--- src/rtl/bsg_alu_operand_sequencer_pkg.sv ---
// Shared types for the ALU operand sequencer: control code type, sequencer
// states and a width-parameterised record layout.
package bsg_alu_operand_sequencer_pkg;

    // Width of the bsg_alu control field and the number of codes it can encode.
    localparam int bsg_alu_ctrl_width_gp = 2;
    localparam int bsg_alu_num_ctrl_gp   = 1 << bsg_alu_ctrl_width_gp;

    typedef logic [bsg_alu_ctrl_width_gp-1:0] bsg_alu_ctrl_t;

    // Sequencer states: waiting for an operand pair, or walking the enabled codes.
    typedef enum logic {
        e_idle,
        e_sweep
    } bsg_alu_seq_state_e;

endpackage

`ifndef BSG_ALU_RECORD_S
`define BSG_ALU_RECORD_S
// Result record as emitted to the consumer: the code and operands that were
// applied to bsg_alu, the captured result, and a flag marking the final code.
`define BSG_ALU_RECORD_STRUCT(w) \
    struct packed { \
        bsg_alu_ctrl_t  ctrl; \
        logic [w-1:0]   a; \
        logic [w-1:0]   b; \
        logic [w-1:0]   res; \
        logic           last; \
    }
`endif

--- src/rtl/bsg_alu_operand_sequencer_if.sv ---
// Bundle of every handshake and datapath signal between the sequencer, its
// operand producer, the attached bsg_alu and the record consumer.
// The slave modport is the sequencer's view; master is the environment's view.
interface bsg_alu_operand_sequencer_if
    import bsg_alu_operand_sequencer_pkg::*;
    #(parameter int width_p = 4);

    // Operand pair input channel (valid/ready).
    logic                 v_i;
    logic [width_p-1:0]   a_i;
    logic [width_p-1:0]   b_i;
    logic                 ready_o;

    // Drive to / result from the combinational bsg_alu.
    bsg_alu_ctrl_t        alu_control_o;
    logic [width_p-1:0]   alu_a_o;
    logic [width_p-1:0]   alu_b_o;
    logic [width_p-1:0]   alu_res_i;

    // Result record output channel (valid/yumi).
    logic                 v_o;
    bsg_alu_ctrl_t        control_o;
    logic [width_p-1:0]   a_o;
    logic [width_p-1:0]   b_o;
    logic [width_p-1:0]   res_o;
    logic                 last_o;
    logic                 yumi_i;

    // Status.
    logic                 busy_o;

    modport slave (
        input  v_i, a_i, b_i, alu_res_i, yumi_i,
        output ready_o, alu_control_o, alu_a_o, alu_b_o,
               v_o, control_o, a_o, b_o, res_o, last_o, busy_o
    );

    modport master (
        output v_i, a_i, b_i, alu_res_i, yumi_i,
        input  ready_o, alu_control_o, alu_a_o, alu_b_o,
               v_o, control_o, a_o, b_o, res_o, last_o, busy_o
    );

endinterface

--- src/rtl/bsg_alu_operand_sequencer_result_slot.sv ---
// One-entry valid/yumi output register. An enqueue always wins over a
// dequeue in the same cycle, so a consumer that takes the held record while
// a new one arrives sees back-to-back records with no bubble.
module bsg_alu_operand_sequencer_result_slot #(
    parameter int width_p = 1
) (
    input  logic               clk_i,
    input  logic               reset_i,
    input  logic               enq_i,
    input  logic [width_p-1:0] data_i,
    input  logic               yumi_i,
    output logic               v_o,
    output logic [width_p-1:0] data_o
);

    logic               v_r;
    logic [width_p-1:0] data_r;

    // Slot occupancy and payload: load on enqueue, empty on a bare dequeue.
    always_ff @(posedge clk_i) begin
        // NOTE: sequential state uses non-blocking assignments so every register
        // samples pre-edge values regardless of statement order.
        if (reset_i) begin
            v_r    <= 1'b0;
            // NOTE: the payload is a single register, not a memory array, so it is
            // cleared on reset to give a defined record value after reset.
            data_r <= '0;
        end else if (enq_i) begin
            v_r    <= 1'b1;
            data_r <= data_i;
        end else if (yumi_i) begin
            v_r    <= 1'b0;
        end
    end

    assign v_o    = v_r;
    assign data_o = data_r;

endmodule

--- src/rtl/bsg_alu_operand_sequencer.sv ---
// Upstream feeder and result collector for a combinational bsg_alu.
// Each accepted operand pair is swept through every control code enabled in
// op_mask_p, in ascending order; each ALU result is captured into a one-entry
// slot and offered as a {control, a, b, res, last} record over valid/yumi.
// A stalled consumer freezes the sweep, so the ALU inputs hold steady.
module bsg_alu_operand_sequencer
    import bsg_alu_operand_sequencer_pkg::*;
#(
    // Operand/result width; must match the interface instance and the bsg_alu.
    parameter int                             width_p   = 4,
    // Bit k set means control code k is issued for every pair.
    parameter logic [bsg_alu_num_ctrl_gp-1:0] op_mask_p = 4'b1111
) (
    input  logic                               clk_i,
    input  logic                               reset_i,
    bsg_alu_operand_sequencer_if.slave         io
);

    // An empty mask would leave the sequencer nothing to issue.
    if (op_mask_p == '0) begin : g_bad_mask
        $error("bsg_alu_operand_sequencer: op_mask_p must enable at least one code");
    end

    // Lowest enabled code: where every sweep starts.
    function automatic bsg_alu_ctrl_t first_code(input logic [bsg_alu_num_ctrl_gp-1:0] mask);
        first_code = '0;
        for (int k = bsg_alu_num_ctrl_gp - 1; k >= 0; k--) begin
            if (mask[k]) first_code = bsg_alu_ctrl_t'(k);
        end
    endfunction

    // Highest enabled code: the record carrying it is flagged last.
    function automatic bsg_alu_ctrl_t last_code(input logic [bsg_alu_num_ctrl_gp-1:0] mask);
        last_code = '0;
        for (int k = 0; k < bsg_alu_num_ctrl_gp; k++) begin
            if (mask[k]) last_code = bsg_alu_ctrl_t'(k);
        end
    endfunction

    // Next enabled code above cur; wraps to the first code past the top so the
    // op register always holds a legal code.
    function automatic bsg_alu_ctrl_t next_code(input logic [bsg_alu_num_ctrl_gp-1:0] mask,
                                                input bsg_alu_ctrl_t                  cur);
        logic found;
        next_code = first_code(mask);
        found     = 1'b0;
        for (int k = 0; k < bsg_alu_num_ctrl_gp; k++) begin
            if (!found && (k > int'(cur)) && mask[k]) begin
                next_code = bsg_alu_ctrl_t'(k);
                found     = 1'b1;
            end
        end
    endfunction

    localparam bsg_alu_ctrl_t first_code_lp = first_code(op_mask_p);
    localparam bsg_alu_ctrl_t last_code_lp  = last_code(op_mask_p);

    typedef `BSG_ALU_RECORD_STRUCT(width_p) record_t;

    bsg_alu_seq_state_e   state_r, state_n;
    bsg_alu_ctrl_t        op_r, op_n;
    logic [width_p-1:0]   a_r, a_n;
    logic [width_p-1:0]   b_r, b_n;

    logic                 capture;
    logic                 slot_v;
    record_t              enq_rec;
    record_t              slot_rec;

    // A result is taken whenever sweeping and the slot is free or being emptied.
    assign capture = (state_r == e_sweep) & (~slot_v | io.yumi_i);

    // Sequencer registers: state, current code and latched operands.
    always_ff @(posedge clk_i) begin
        if (reset_i) begin
            state_r <= e_idle;
            op_r    <= '0;
            a_r     <= '0;
            b_r     <= '0;
        end else begin
            state_r <= state_n;
            op_r    <= op_n;
            a_r     <= a_n;
            b_r     <= b_n;
        end
    end

    // Next-state logic: accept a pair in idle, step through codes on each capture.
    always_comb begin
        // NOTE: every variable gets a default before the case so no path leaves
        // one unassigned, which would otherwise infer a latch.
        state_n = state_r;
        op_n    = op_r;
        a_n     = a_r;
        b_n     = b_r;
        case (state_r)
            e_idle: begin
                if (io.v_i) begin
                    a_n     = io.a_i;
                    b_n     = io.b_i;
                    op_n    = first_code_lp;
                    state_n = e_sweep;
                end
            end
            e_sweep: begin
                if (capture) begin
                    op_n = next_code(op_mask_p, op_r);
                    if (op_r == last_code_lp) state_n = e_idle;
                end
            end
            default: state_n = e_idle;
        endcase
    end

    // Record formed from exactly what is being applied to the ALU this cycle.
    always_comb begin
        enq_rec      = '0;
        enq_rec.ctrl = op_r;
        enq_rec.a    = a_r;
        enq_rec.b    = b_r;
        enq_rec.res  = io.alu_res_i;
        enq_rec.last = (op_r == last_code_lp);
    end

    bsg_alu_operand_sequencer_result_slot #(
        .width_p ($bits(record_t))
    ) slot (
        .clk_i   (clk_i),
        .reset_i (reset_i),
        .enq_i   (capture),
        .data_i  (enq_rec),
        .yumi_i  (io.yumi_i),
        .v_o     (slot_v),
        .data_o  (slot_rec)
    );

    // ALU drive comes straight from the registers, so it holds while stalled.
    assign io.alu_control_o = op_r;
    assign io.alu_a_o       = a_r;
    assign io.alu_b_o       = b_r;

    // Handshake/status outputs are forced low for the whole reset cycle.
    assign io.ready_o   = (state_r == e_idle)  & ~reset_i;
    assign io.busy_o    = (state_r == e_sweep) & ~reset_i;
    assign io.v_o       = slot_v & ~reset_i;

    assign io.control_o = slot_rec.ctrl;
    assign io.a_o       = slot_rec.a;
    assign io.b_o       = slot_rec.b;
    assign io.res_o     = slot_rec.res;
    assign io.last_o    = slot_rec.last;

    // The consumer may only take a record that is on offer.
    a_yumi_needs_v: assert property (@(posedge clk_i) disable iff (reset_i) io.yumi_i |-> slot_v)
        else $error("bsg_alu_operand_sequencer: yumi_i asserted without v_o");

endmodule

--- src/flat_wrapper.sv ---
// flat-port wrapper written by rule: the top's interface ports become plain ports
module bsg_alu_operand_sequencer_flat import bsg_alu_operand_sequencer_pkg::*;
#(
                                                                               
    parameter int                             width_p   = 4,
                                                               
    parameter logic [bsg_alu_num_ctrl_gp-1:0] op_mask_p = 4'b1111
)
  (clk_i, reset_i, io_v_i, io_a_i, io_b_i, io_alu_res_i, io_yumi_i, io_ready_o, io_alu_control_o, io_alu_a_o, io_alu_b_o, io_v_o, io_control_o, io_a_o, io_b_o, io_res_o, io_last_o, io_busy_o);
  bsg_alu_operand_sequencer_if #(.width_p(width_p)) io_i ();
  input  logic clk_i;
  input  logic reset_i;
  input wire logic [$bits(io_i.v_i)-1:0] io_v_i;
  input wire logic [$bits(io_i.a_i)-1:0] io_a_i;
  input wire logic [$bits(io_i.b_i)-1:0] io_b_i;
  input wire logic [$bits(io_i.alu_res_i)-1:0] io_alu_res_i;
  input wire logic [$bits(io_i.yumi_i)-1:0] io_yumi_i;
  output wire logic [$bits(io_i.ready_o)-1:0] io_ready_o;
  output wire logic [$bits(io_i.alu_control_o)-1:0] io_alu_control_o;
  output wire logic [$bits(io_i.alu_a_o)-1:0] io_alu_a_o;
  output wire logic [$bits(io_i.alu_b_o)-1:0] io_alu_b_o;
  output wire logic [$bits(io_i.v_o)-1:0] io_v_o;
  output wire logic [$bits(io_i.control_o)-1:0] io_control_o;
  output wire logic [$bits(io_i.a_o)-1:0] io_a_o;
  output wire logic [$bits(io_i.b_o)-1:0] io_b_o;
  output wire logic [$bits(io_i.res_o)-1:0] io_res_o;
  output wire logic [$bits(io_i.last_o)-1:0] io_last_o;
  output wire logic [$bits(io_i.busy_o)-1:0] io_busy_o;
  assign io_i.v_i = io_v_i;
  assign io_i.a_i = io_a_i;
  assign io_i.b_i = io_b_i;
  assign io_i.alu_res_i = io_alu_res_i;
  assign io_i.yumi_i = io_yumi_i;
  assign io_ready_o = io_i.ready_o;
  assign io_alu_control_o = io_i.alu_control_o;
  assign io_alu_a_o = io_i.alu_a_o;
  assign io_alu_b_o = io_i.alu_b_o;
  assign io_v_o = io_i.v_o;
  assign io_control_o = io_i.control_o;
  assign io_a_o = io_i.a_o;
  assign io_b_o = io_i.b_o;
  assign io_res_o = io_i.res_o;
  assign io_last_o = io_i.last_o;
  assign io_busy_o = io_i.busy_o;
  bsg_alu_operand_sequencer #(.width_p(width_p), .op_mask_p(op_mask_p)) u_core (.clk_i(clk_i), .reset_i(reset_i), .io(io_i));
endmodule
--- config.mk ---
export PLATFORM = asap7
export DESIGN_NAME = bsg_alu_operand_sequencer_flat
export DESIGN_NICKNAME = d
export VERILOG_FILES = /design/src/rtl/bsg_alu_operand_sequencer_pkg.sv /design/src/rtl/bsg_alu_operand_sequencer_if.sv /design/src/rtl/bsg_alu_operand_sequencer_result_slot.sv /design/src/rtl/bsg_alu_operand_sequencer.sv /design/src/flat_wrapper.sv
export SDC_FILE = /design/constraint.sdc
export NUM_CORES = 1
export LEC_CHECK = 0
export BUFFER_PORTS_ARGS = -buffer_cell BUFx2_ASAP7_75t_R
export CORE_MARGIN = 0.75
export CORE_UTILIZATION = 25
export CORNER = BC
export CTS_CLUSTER_DIAMETER = 25
export DETAILED_ROUTE_END_ITERATION = 16
export PLACE_DENSITY = 0.55
export SKIP_CTS_REPAIR_TIMING = 1
export SLEW_MARGIN = 10
export SYNTH_ARGS = -nofsm -noshare
export SYNTH_HDL_FRONTEND = slang
export SYNTH_SLANG_ARGS = --single-unit
--- constraint.sdc ---
# times in ps, capacitances in fF
create_clock -name clk_i -period 130 [get_ports clk_i]
set_input_delay 13 -clock clk_i [delete_from_list [all_inputs] [get_ports clk_i]]
set_output_delay 13 -clock clk_i [all_outputs]
set_load 1 [all_outputs]
# After elaboration in Yosys (flattened, before gate mapping)
# Cells that the tools add are included.
# word_totals
reg_bits	27
output_inout_bits	28
elab_cells	45
# classes
bitwise	8
mux	18
n_lt_le_gt_ge	3
eq_ne	3
n_reduce_logical	7
# op_table
cell	n
$mux W1	12
$mux W2	4
$and A1 B1 Y1	4
$gt A2 B2 Y1 const A	2
$ne A2 B2 Y1 const B	2
$pmux W2 S2	1
$reduce_and A2 Y1	2
$not A1 Y1	3
$eq A2 B2 Y1 const B	1
$gt A1 B2 Y1 const A	1
$logic_and A1 B1 Y1	2
$logic_not A1 Y1	2
$pmux W1 S2	1
$reduce_bool A2 Y1	1
$or A1 B1 Y1	1

# Longest topological paths before layout
# Gate-level depths: netlist of run 1.
# logic_depth
word_depth	15
mapped_depth	4
depth_no_buf	3

# Modules after synthesis
# From an unflattened synthesis of run 1, not the netlist that was laid out.
# unflattened
hier_cells	151
hier_area_um2	18.021
# by_module_without_submodules
mod	seq_area_each_um2	cells_each	instances	area_per_inst_um2
bsg_alu_operand_sequencer_result_slot	4.666	84	1	10.279
bsg_alu_operand_sequencer	3.208	67	1	7.742

# Worst setup path after synthesis of run 1
# Ideal clock, no wire load.
# synth_path
kind	register -> register
startpoint	register u_core.state_r
endpoint	register u_core.a_r[2], in the netlist u_core.io.alu_a_o[2]
setup_ps	10.1
arrival_ps	132.4
n_path_buf	1
path_stages_with_launch	5
synth_period_minus_slack_ps	142.5
slack_ps	-12.5
cell_sequence	DFFHQNx1 -> NAND2x2 -> BUFx6f -> NAND2x1 -> OA211x2
# synth_between
elab_chain_cells	2
# synth_lines
item	line_no	rtl
from (decl)	bsg_alu_operand_sequencer.sv:60	bsg_alu_seq_state_e state_r, state_n;
from (signal assigned)	bsg_alu_operand_sequencer.sv:76	state_r <= e_idle;
from (signal assigned)	bsg_alu_operand_sequencer.sv:81	state_r <= state_n;
$not A1 Y1 (no line)	-	
$reduce_and A2 Y1 (no line)	-	
to (signal assigned)	bsg_alu_operand_sequencer.sv:83	a_r <= a_n;
to (decl)	bsg_alu_operand_sequencer.sv:62	logic [width_p-1:0] a_r, a_n;
# No other way between the ends.
# A chain may end at the register's enable or synchronous reset.

# Worst setup path in the final report of run 1
# layout_path
startpoint	register u_core.state_r
endpoint	output io_ready_o
# layout_between
elab_chain_cells	2
# layout_lines
item	line_no	rtl
$not A1 Y1 (no line)	-	
$and A1 B1 Y1	bsg_alu_operand_sequencer.sv:143	assign io.ready_o = (state_r == e_idle) & ~reset_i;
to (decl)	flat_wrapper.sv:18	output wire logic [$bits(io_i.ready_o)-1:0] io_ready_o;
# No other way between the ends.

==> results of run 1 <==
-- sequential cells by signal (all words and copies together), names as in the netlist --
register / cells
u_core.state_r: 1
u_core.slot.data_o: 15
u_core.slot.v_o: 1
u_core.io.alu_b_o: 4
u_core.io.alu_control_o: 2
u_core.io.alu_a_o: 4
-- cell usage in the layout, fill, tap and decap left out --
cell type / instances
AOI211x1: 1
AO21x1: 7
BUFx3: 11
AND3x1: 1
AO31x2: 1
INVx3: 1
DFFHQNx1: 25
DFFHQNx2: 2
OR2x6: 1
AND2x4: 2
BUFx6f: 8
AOI21x1: 1
OA21x2: 2
INVx2: 3
NAND2x1: 8
NAND2x2: 2
OR4x1: 1
BUFx2: 55
INVx1: 23
OR3x1: 8
NOR2x1: 5
OA211x2: 23
AO32x1: 1
-- through the flow --
| stage | setup WS [ps] | total power [mW] | cells | util (%) |
|---|---|---|---|---|
| after floorplan | -6.45 | 0.476 | 137 | - |
| after global placement | -5.62 | 0.519 | 232 | 32.6 |
| after detailed placement | -6.15 | 0.519 | 232 | 32.6 |
| after CTS | -33.5 | 0.647 | 236 | 33.0 |
| after global routing | -29.2 | 0.684 | 252 | 35.6 |
| final | -24.5 | 0.664 | 252 | 35.6 |
-- power by group through the flow --
stage	registers, mW	clock network, mW	logic (mW)
after floorplan	0.366	0	0.110
after global placement	0.367	0	0.152
after detailed placement	0.367	0	0.153
after CTS	0.355	0.139	0.153
after global routing	0.356	0.145	0.183
final	0.354	0.136	0.174
-- how the worst max path moves through the flow --
stage | from | end | slack, ps
6_report | u_core.state_r$_SDFF_PP0_ | io_ready_o | -25
5_1_grt | u_core.state_r$_SDFF_PP0_ | io_busy_o | -29
4_1_cts | u_core.state_r$_SDFF_PP0_ | io_ready_o | -33
3_5_place_dp | u_core.slot.v_o$_SDFFE_PP0P_ | u_core.slot.data_o[6]$_SDFFE_PP0P_ | -6
3_3_place_gp | u_core.slot.v_o$_SDFFE_PP0P_ | u_core.slot.data_o[12]$_SDFFE_PP0P_ | -6
2_1_floorplan | u_core.state_r$_SDFF_PP0_ | u_core.io.alu_a_o[2]$_SDFFE_PP0P_ | -6
-- worst max-delay path, cell delays in order (launching register included) --
cell	delay [ps]
DFFHQNx2	49
BUFx6f	16
BUFx6f	13
AND2x4	14
BUFx6f	11
-- routing by layer --
layer	share of wire, %	wire length (um)
M7	0	0
M6	0	0
M5	5.3	18
M4	6.8	23
M3	42	142
M2	46	155
-- final cells by class --
type	instances	share of cell area, %
clock buffer	4	1.22
inverter	27	5.23
multi-input combinational	64	28.9
tap	60	7.30
sequential	27	33.0
timing repair buffer	70	24.4
-- cells by family after synthesis --
logic type      Yosys count  synth area share (%)
buf+inv                  46                  16.4
compound gates           36                  23.7
simple gates             28                  14.8
flops                    27                  45.1
==> out/summary.txt, run 1 <==
worst slew pin tran -> 57.5 ps
most frequent cells after synthesis -> DFFHQNx1 (27), INVx1 (25), OA211x2 (23)
gr busiest metal -> M2
grt M4 use -> 2.12%
maximum clock path buffer count -> 2
drt wl/cell -> 1.35 um
placer congestion estimate -> 0.536
kind of critical path -> reg -> out
clk slew on worst S/H paths -> 33 ps
FFs w/ async S/R, synth -> 0%
post-route cell area -> 24.0 um^2
Reg2Reg Setup Slack -> -11 ps
full die area -> 97.1 um^2
Starting Density -> 25.9%
H-tree Lvls -> 1
GRT Util Overall -> 4.18%
fmax -> 6.47 GHz
core area -> 67.4 um^2
Post-Route Setup TNS -> -120 ps
port bufs -> 43
crit path max fanout -> 6
M3 usage -> 6.77%
hold path start -> io_a_i[3]
I/O pin total -> 44
Post-Syn Instances -> 137
P_sw -> 179 uW
Yosys top cell by area -> DFFHQNx1
register area -> 7.90 um^2
Synth cell types -> 21
Die Wd -> 9.86 um
WL final -> 339 um
first-pass GRT wire length -> 514 um
top_reg_cell synth -> DFFHQNx1
GR Util M2 -> 9.57%
Post-Syn Area -> 17.5 um^2
Fin. Hold Viols -> 0
area of the multi-input gates -> 6.93 um^2
CP Data Arrival Time -> 142 ps
pin count of the biggest net entering global routing -> 27
# Max-Cap Violations -> 0
fin. max-slew vios -> 0
Slew HR -> 82.0%
synth top area cells -> DFFHQNx1 (45%), OA211x2 (15%), INVx1 (6.3%)
setup violators final -> 21
# DRC -> 0
vias in the first global route -> 1138
via/cell ratio -> 5.08
Layout Skew -> 2.85 ps
Logic pwr share -> 26.2%
Tcrit/Tclk final -> 119%
sequential power share -> 53.3%
grt ovf -> 0
DP Area -> 22.0 um^2
unrepaired setup endpoints after global routing -> yes
CTS root buf -> BUFx2
FILL cells -> 331
Nets -> 209
hold depth -> 3
WHS -> 4.18 ps
Skew-Pair Late Insertion Delay -> 37 ps
synth-to-layout area growth -> 37.3%
CTS Buf Count -> 3
post-route ant nets -> 0
min-delay worst type -> in -> reg
Final min period -> 155 ps
Lkg Pwr -> 14.8 nW
r2r worst-path depth -> 4
Die Y -> 9.86 um
TritonRoute pass-1 iters -> 2
reg-to-reg startpoint -> u_core.state_r$_SDFF_PP0_
vias -> 1281
status -> complete, but fails checks
Net Count, Synth -> 153
Startpoint Class -> register
Yosys Warn Count -> 1
Clk pwr share -> 20.5%
layout cell share with drive strength beyond 1 -> 57.8%
DR iter-0 viols -> 23
Final WS setup -> -24.5 ps
Std-Cell Rows -> 30
Post-DP HPWL -> 252 um
mean post-synth cell area -> 0.127 um^2
number of clock sinks -> 27
diode count -> 0
Critical Path RT -> 117 ps
power per cell area -> 27700 mW/mm^2
count leader, synth -> DFFHQNx1
worst r2r dst -> u_core.state_r$_SDFF_PP0_
Yosys reg bits -> 27
Worst setup EP type -> output pin
Seq/Total Area, Yosys -> 45.1%
CTS tree -> built
Peak supply drop -> 5540 uV
post-synth top area share -> 45.1%
Hold EP -> u_core.io.alu_a_o[3]$_SDFFE_PP0P_
failing checks -> negative setup slack
Pint -> 486 uW
switch share -> 26.9%
Note: power is estimated with default switching activity, not from simulation.
==> run 2, diff against run 1 <==
- ABC_AREA: default -> 1
- CORE_UTILIZATION: 25 -> 35
- PLACE_DENSITY: 0.55 -> 0.65
==> out/summary.txt, run 2 <==
Std-Cell Rows -> 26 (-13%)
I/O pin total -> 44 (unchanged)
P_sw -> 210 uW (+17%)
first-pass GRT wire length -> 504 um (-1.9%)
# Max-Cap Violations -> 0 (unchanged)
Reg2Reg Setup Slack -> -14 ps (-3 ps)
top_reg_cell synth -> DFFHQNx1
number of clock sinks -> 27 (unchanged)
Yosys reg bits -> 27 (unchanged)
setup violators final -> 29 (+38%)
Logic pwr share -> 27.7% (+1.5 points)
sequential power share -> 48.1% (-5.2 points)
maximum clock path buffer count -> 2 (unchanged)
GRT Util Overall -> 5.14% (+0.96 points)
clk slew on worst S/H paths -> 33 ps (about the same)
Pint -> 535 uW (+10%)
kind of critical path -> reg -> out
failing checks -> negative setup slack
# DRC -> 0 (unchanged)
Seq/Total Area, Yosys -> 43.1% (-2.0 points)
min-delay worst type -> in -> reg
Net Count, Synth -> 154 (+0.65%)
Peak supply drop -> 6170 uV (+11%)
post-layout util -> 53.9% (+18 points)
Layout Skew -> 3.41 ps (+0.562 ps)
power per cell area -> 27400 mW/mm^2 (-1.2%)
vias in the first global route -> 1190 (+4.6%)
post-route ant nets -> 0 (unchanged)
post-synth top area share -> 43.1% (-2.0 points)
CTS root buf -> BUFx2
most frequent cells after synthesis -> DFFHQNx1 (27), INVx1 (27), AOI21x1 (24)
Slew HR -> 84.2% (+2.1 points)
Yosys top cell by area -> DFFHQNx1
Post-Syn Area -> 18.3 um^2 (+4.7%)
fin. max-slew vios -> 0 (unchanged)
H-tree Lvls -> 1 (unchanged)
vias -> 1450 (+13%)
Yosys Warn Count -> 1 (unchanged)
Fin. Hold Viols -> 0 (unchanged)
crit path max fanout -> 2 (-4)
Worst setup EP type -> output pin
fmax -> 6.88 GHz (+6.3%)
CTS tree -> built
Die Y -> 8.72 um (-11%)
Skew-Pair Late Insertion Delay -> 38 ps (about the same)
Lkg Pwr -> 15.7 nW (+6.1%)
commonest non-fill, non-tap cell in the layout -> BUFx2
placer congestion estimate -> 0.507 (-5.5%)
unrepaired setup endpoints after global routing -> yes
Clk pwr share -> 24.2% (+3.7 points)
worst setup path start -> u_core.state_r$_SDFF_PP0_
switch share -> 28.2% (+1.3 points)
placed cell count -> 228 (-1.7%)
Synth cell types -> 20 (-4.8%)
pin count of the biggest net entering global routing -> 22 (-19%)
worst r2r dst -> u_core.slot.data_o[10]$_SDFFE_PP0P_
via/cell ratio -> 5.18 (+1.9%)
Tcrit/Tclk final -> 112% (-7.0 points)
port bufs -> 43 (unchanged)
worst slew pin tran -> 50.6 ps (-6.83 ps)
WL final -> 347 um (+2.4%)
CP Data Arrival Time -> 132 ps (-9 ps)
mean post-synth cell area -> 0.132 um^2 (+3.9%)
core area -> 50.4 um^2 (-25%)
Die Wd -> 8.72 um (-11%)
Final min period -> 145 ps (-9.14 ps)
CTS Buf Count -> 3 (unchanged)
max reg flops -> 15 (unchanged)
most frequent cells in the layout -> BUFx2 (70), BUFx3 (26), DFFHQNx1 (26)
crit path to -> io_ready_o
drt wl/cell -> 1.24 um (-7.9%)
status -> complete, but fails checks
Starting Density -> 36.2% (+10 points)
layout cell share with drive strength beyond 1 -> 52.2% (-5.6 points)
Critical Path RT -> 117 ps (about the same)
synth-to-layout area growth -> 48.8%
FFs w/ async S/R, synth -> 0% (unchanged)
DR iter-0 viols -> 16 (-30%)
Final WS setup -> -15.4 ps (+9.14 ps)
diode count -> 0 (unchanged)
Startpoint Class -> register
full die area -> 76.1 um^2 (-22%)
Post-Syn Instances -> 138 (+0.73%)
WHS -> 7.77 ps (+3.59 ps)
reg-to-reg startpoint -> u_core.state_r$_SDFF_PP0_
Final Non-Filler Cells -> 280 (+11%)
Nets -> 245 (+17%)
Post-DP HPWL -> 240 um (-4.4%)
TritonRoute pass-1 iters -> 2 (unchanged)
r2r worst-path depth -> 6 (+2)
grt ovf -> 0 (unchanged)
synth top area cells -> DFFHQNx1 (43%), AOI21x1 (15%), OAI21x1 (13%)
## run 2: cell types whose count changed after synthesis, moves of 2 or more
cell / before / now
AOI21x1: 1 / 24
OA211x2: 23 / 0
OAI21x1: 0 / 20
OR3x1: 8 / 0
AO21x1: 7 / 2
BUFx2: 13 / 10
NAND2x1: 8 / 5
BUFx3: 3 / 1
BUFx4f: 0 / 2
INVx1: 25 / 27
NAND3x1: 0 / 2
## run 2: logic make-up after synthesis
| logic type | share of synthesized area (%) |
|---|---|
| AO/OA/AOI/OAI | 30.2 |
| buffers and inverters | 16.8 |
| flip-flops | 43.1 |
| AND/OR/NAND/NOR | 9.10 |
| XOR/XNOR | 0.878 |
## run 2: worst max-delay path: stages, from the launching register on
cell and delay, ps:
DFFHQNx2 52, INVx3 9, BUFx6f 13, NOR2x2 6, BUFx3 14
## run 2: layout make-up
class | instances | area, um^2
Timing Repair Buffer | 102 | 8.47
Inverter | 29 | 1.36
Fill cell | 259 | 23.2
Sequential cell | 27 | 7.89
Clock buffer | 4 | 0.452
Tap cell | 52 | 1.52
Multi-Input combinational cell | 66 | 7.51
## run 2: power groups by stage
stage                     Combinational (mW)  Sequential (mW)  Clock, mW
final                                  0.206            0.358      0.180
after global routing                   0.217            0.360      0.190
after CTS                              0.153            0.360      0.182
after detailed placement               0.153            0.372          0
after global placement                 0.151            0.371          0
after floorplan                        0.111            0.371          0
## run 2: worst min-delay path by stage
stage	from	to	depth (start not counted)	slack, ps
finish	io_yumi_i	u_core.slot.v_o$_SDFFE_PP0P_	4	8
global placement	io_alu_res_i[1]	u_core.slot.data_o[2]$_SDFFE_PP0P_	3	29
global route	io_yumi_i	u_core.slot.v_o$_SDFFE_PP0P_	4	7
floorplan	io_a_i[0]	u_core.io.alu_a_o[0]$_SDFFE_PP0P_	2	15
CTS	io_alu_res_i[1]	u_core.slot.data_o[2]$_SDFFE_PP0P_	3	-15
detailed placement	io_alu_res_i[1]	u_core.slot.data_o[2]$_SDFFE_PP0P_	3	29
## run 2: routing by layer
layer / up-vias / wire length (um) / GRT usage (%)
M1: 599 / - / -
M2: 753 / 135 / 10.7
M3: 69 / 172 / 9.90
M4: 29 / 22 / 1.77
M5: 0 / 17 / 2.71
M6: 0 / 0 / 0
M7: - / 0 / 0
## run 2: per-stage QoR
stage	TNS, ps	total power [mW]	instance area, um^2	worst slack (ps)
global route	-453	0.767	27.2	-20.4
finish	-308	0.745	27.2	-15.4
CTS	-74.1	0.695	23.0	-16.3
floorplan	-73.2	0.481	18.3	-8.49
detailed placement	-1.77	0.525	22.5	-0.595
global placement	0	0.522	22.5	0.941
==> run 3, diff against run 2 <==
- ABC_AREA: 1 -> 0
- CORE_MARGIN: 0.75 -> default
- PLACE_DENSITY: 0.65 -> 0.66
==> out/summary.txt, run 3 (synthesis gave the netlist of run 1 again) <==
grt ovf -> 0 (unchanged)
setup violators final -> 20 (-31%)
unrepaired setup endpoints after global routing -> yes
CTS Buf Count -> 3 (unchanged)
WL final -> 352 um (+1.4%)
kind of critical path -> reg -> out
TritonRoute pass-1 iters -> 2 (unchanged)
worst slew pin tran -> 55.9 ps (+5.27 ps)
Lkg Pwr -> 15.0 nW (-4.8%)
commonest non-fill, non-tap cell in the layout -> BUFx2
vias -> 1349 (-7.0%)
Final Non-Filler Cells -> 244 (-13%)
Layout Skew -> 3.39 ps (-0.0268 ps)
min-delay worst type -> in -> reg
Worst setup EP type -> output pin
max reg flops -> 15 (unchanged)
port bufs -> 43 (unchanged)
Final min period -> 156 ps (+10.8 ps)
DR iter-0 viols -> 16 (unchanged)
post-route ant nets -> 0 (unchanged)
most frequent cells in the layout -> BUFx2 (55), DFFHQNx1 (26), INVx1 (23), OA211x2 (23), BUFx3 (13)
fin. max-slew vios -> 0 (unchanged)
drt wl/cell -> 1.44 um (+16%)
fmax -> 6.40 GHz (-6.9%)
CP Data Arrival Time -> 143 ps (+11 ps)
Startpoint Class -> register
maximum clock path buffer count -> 2 (unchanged)
first-pass GRT wire length -> 516 um (+2.4%)
pin count of the biggest net entering global routing -> 27 (+23%)
H-tree Lvls -> 1 (unchanged)
Slew HR -> 82.5% (-1.6 points)
number of clock sinks -> 27 (unchanged)
Std-Cell Rows -> 25 (-3.8%)
Final WS setup -> -26.2 ps (-10.8 ps)
CTS tree -> built
layout cell share with drive strength beyond 1 -> 57.7% (+5.5 points)
Die Wd -> 9.06 um (+3.9%)
M3 wire length -> 177 um (+2.9%)
Critical Path RT -> 117 ps (about the same)
Skew-Pair Late Insertion Delay -> 38 ps (about the same)
Nets -> 211 (-14%)
M4 WL -> 27 um (+23%)
core area -> 47.4 um^2 (-6.0%)
I/O pin total -> 44 (unchanged)
Peak supply drop -> 7420 uV (+20%)
synth-to-layout area growth -> 36.5%
crit path max fanout -> 6 (+4)
full die area -> 82.1 um^2 (+7.9%)
# Max-Cap Violations -> 0 (unchanged)
Tcrit/Tclk final -> 120% (+8.3 points)
via/cell ratio -> 5.53 (+6.8%)
CTS root buf -> BUFx2
post-layout util -> 50.3% (-3.7 points)
power per cell area -> 29800 mW/mm^2 (+8.8%)
Starting Density -> 36.8% (+0.60 points)
Post-DP HPWL -> 260 um (+8.0%)
Fin. Hold Viols -> 0 (unchanged)
placed cell count -> 220 (-3.5%)
vias in the first global route -> 1229 (+3.3%)
diode count -> 0 (unchanged)
post-place setup slack -> -6.51 ps (-5.92 ps)
clk slew on worst S/H paths -> 34 ps (about the same)
Die Y -> 9.06 um (+3.9%)
failing checks -> negative setup slack
# DRC -> 0 (unchanged)
GRT Util Overall -> 5.12% (-0.020 points)
status -> complete, but fails checks
placer congestion estimate -> 0.481 (-5.1%)
M2 wire length -> 122 um (-9.6%)
[run 3: cell count changes in the layout (fill, tap and decap cells not counted), moves of 2 or more]
cell	delta
AO21x1	+5
AOI21x1	-23
BUFx2	-15
BUFx3	-13
BUFx6f	-3
NAND2x1	+3
NAND3x1	-2
NOR2x2	-2
OA211x2	+23
OAI21x1	-21
OR3x1	+8
[run 3: routing by layer]
metal  vias to the layer above  part of all wire, %  track usage (%)
M5                           2                  6.8             3.35
M4                          31                  7.7             1.96
M7                           -                    0                0
M6                           0                    0                0
M1                         552                    -                -
M2                         683                   35             9.73
M3                          81                   50             10.1
[run 3: final timing paths]
check	start	end	slack, ps	cells past startpoint
setup / recovery	u_core.state_r$_SDFF_PP0_	io_ready_o	-26	3
hold / removal	io_b_i[3]	u_core.io.alu_b_o[3]$_SDFFE_PP0P_	3	3
setup reg to reg	u_core.slot.v_o$_SDFFE_PP0P_	u_core.slot.data_o[3]$_SDFFE_PP0P_	-5	4
hold reg to reg	u_core.slot.data_o[13]$_SDFFE_PP0P_	u_core.slot.data_o[13]$_SDFFE_PP0P_	42	1
[run 3: worst max-delay path, cell delays in order, from the launching register on]
cell      delay, ps
DFFHQNx2         54
BUFx3            21
AND2x2           16
BUFx2            14
[run 3: area by class of cell]
class / instances / area [um^2]
Fill cell: 251 / 23.6
Sequential cell: 27 / 7.89
Multi-Input combinational cell: 64 / 6.87
Timing Repair Buffer: 72 / 5.92
Tap cell: 50 / 1.46
Inverter: 27 / 1.24
Clock buffer: 4 / 0.452
[run 3: power by group]
| part | leakage (nW) | internal (mW) | switching (mW) |
|---|---|---|---|
| Clock | 0.359 | 0.0844 | 0.0983 |
| Combinational | 10.2 | 0.100 | 0.0722 |
| Sequential | 4.40 | 0.342 | 0.0126 |
| Total | 15.0 | 0.527 | 0.183 |
[run 3: metrics by stage]
step / area, um^2 / hold slack (ps) / setup TNS, ps / power, mW
after floorplan: 17.5 / 23.4 / -16.0 / 0.476
after global placement: 21.4 / 29.1 / -47.5 / 0.515
after detailed placement: 21.4 / 29.0 / -65.3 / 0.517
after CTS: 21.9 / -14.9 / -162 / 0.689
after global routing: 23.8 / 2.30 / -197 / 0.728
final: 23.8 / 3.07 / -102 / 0.710
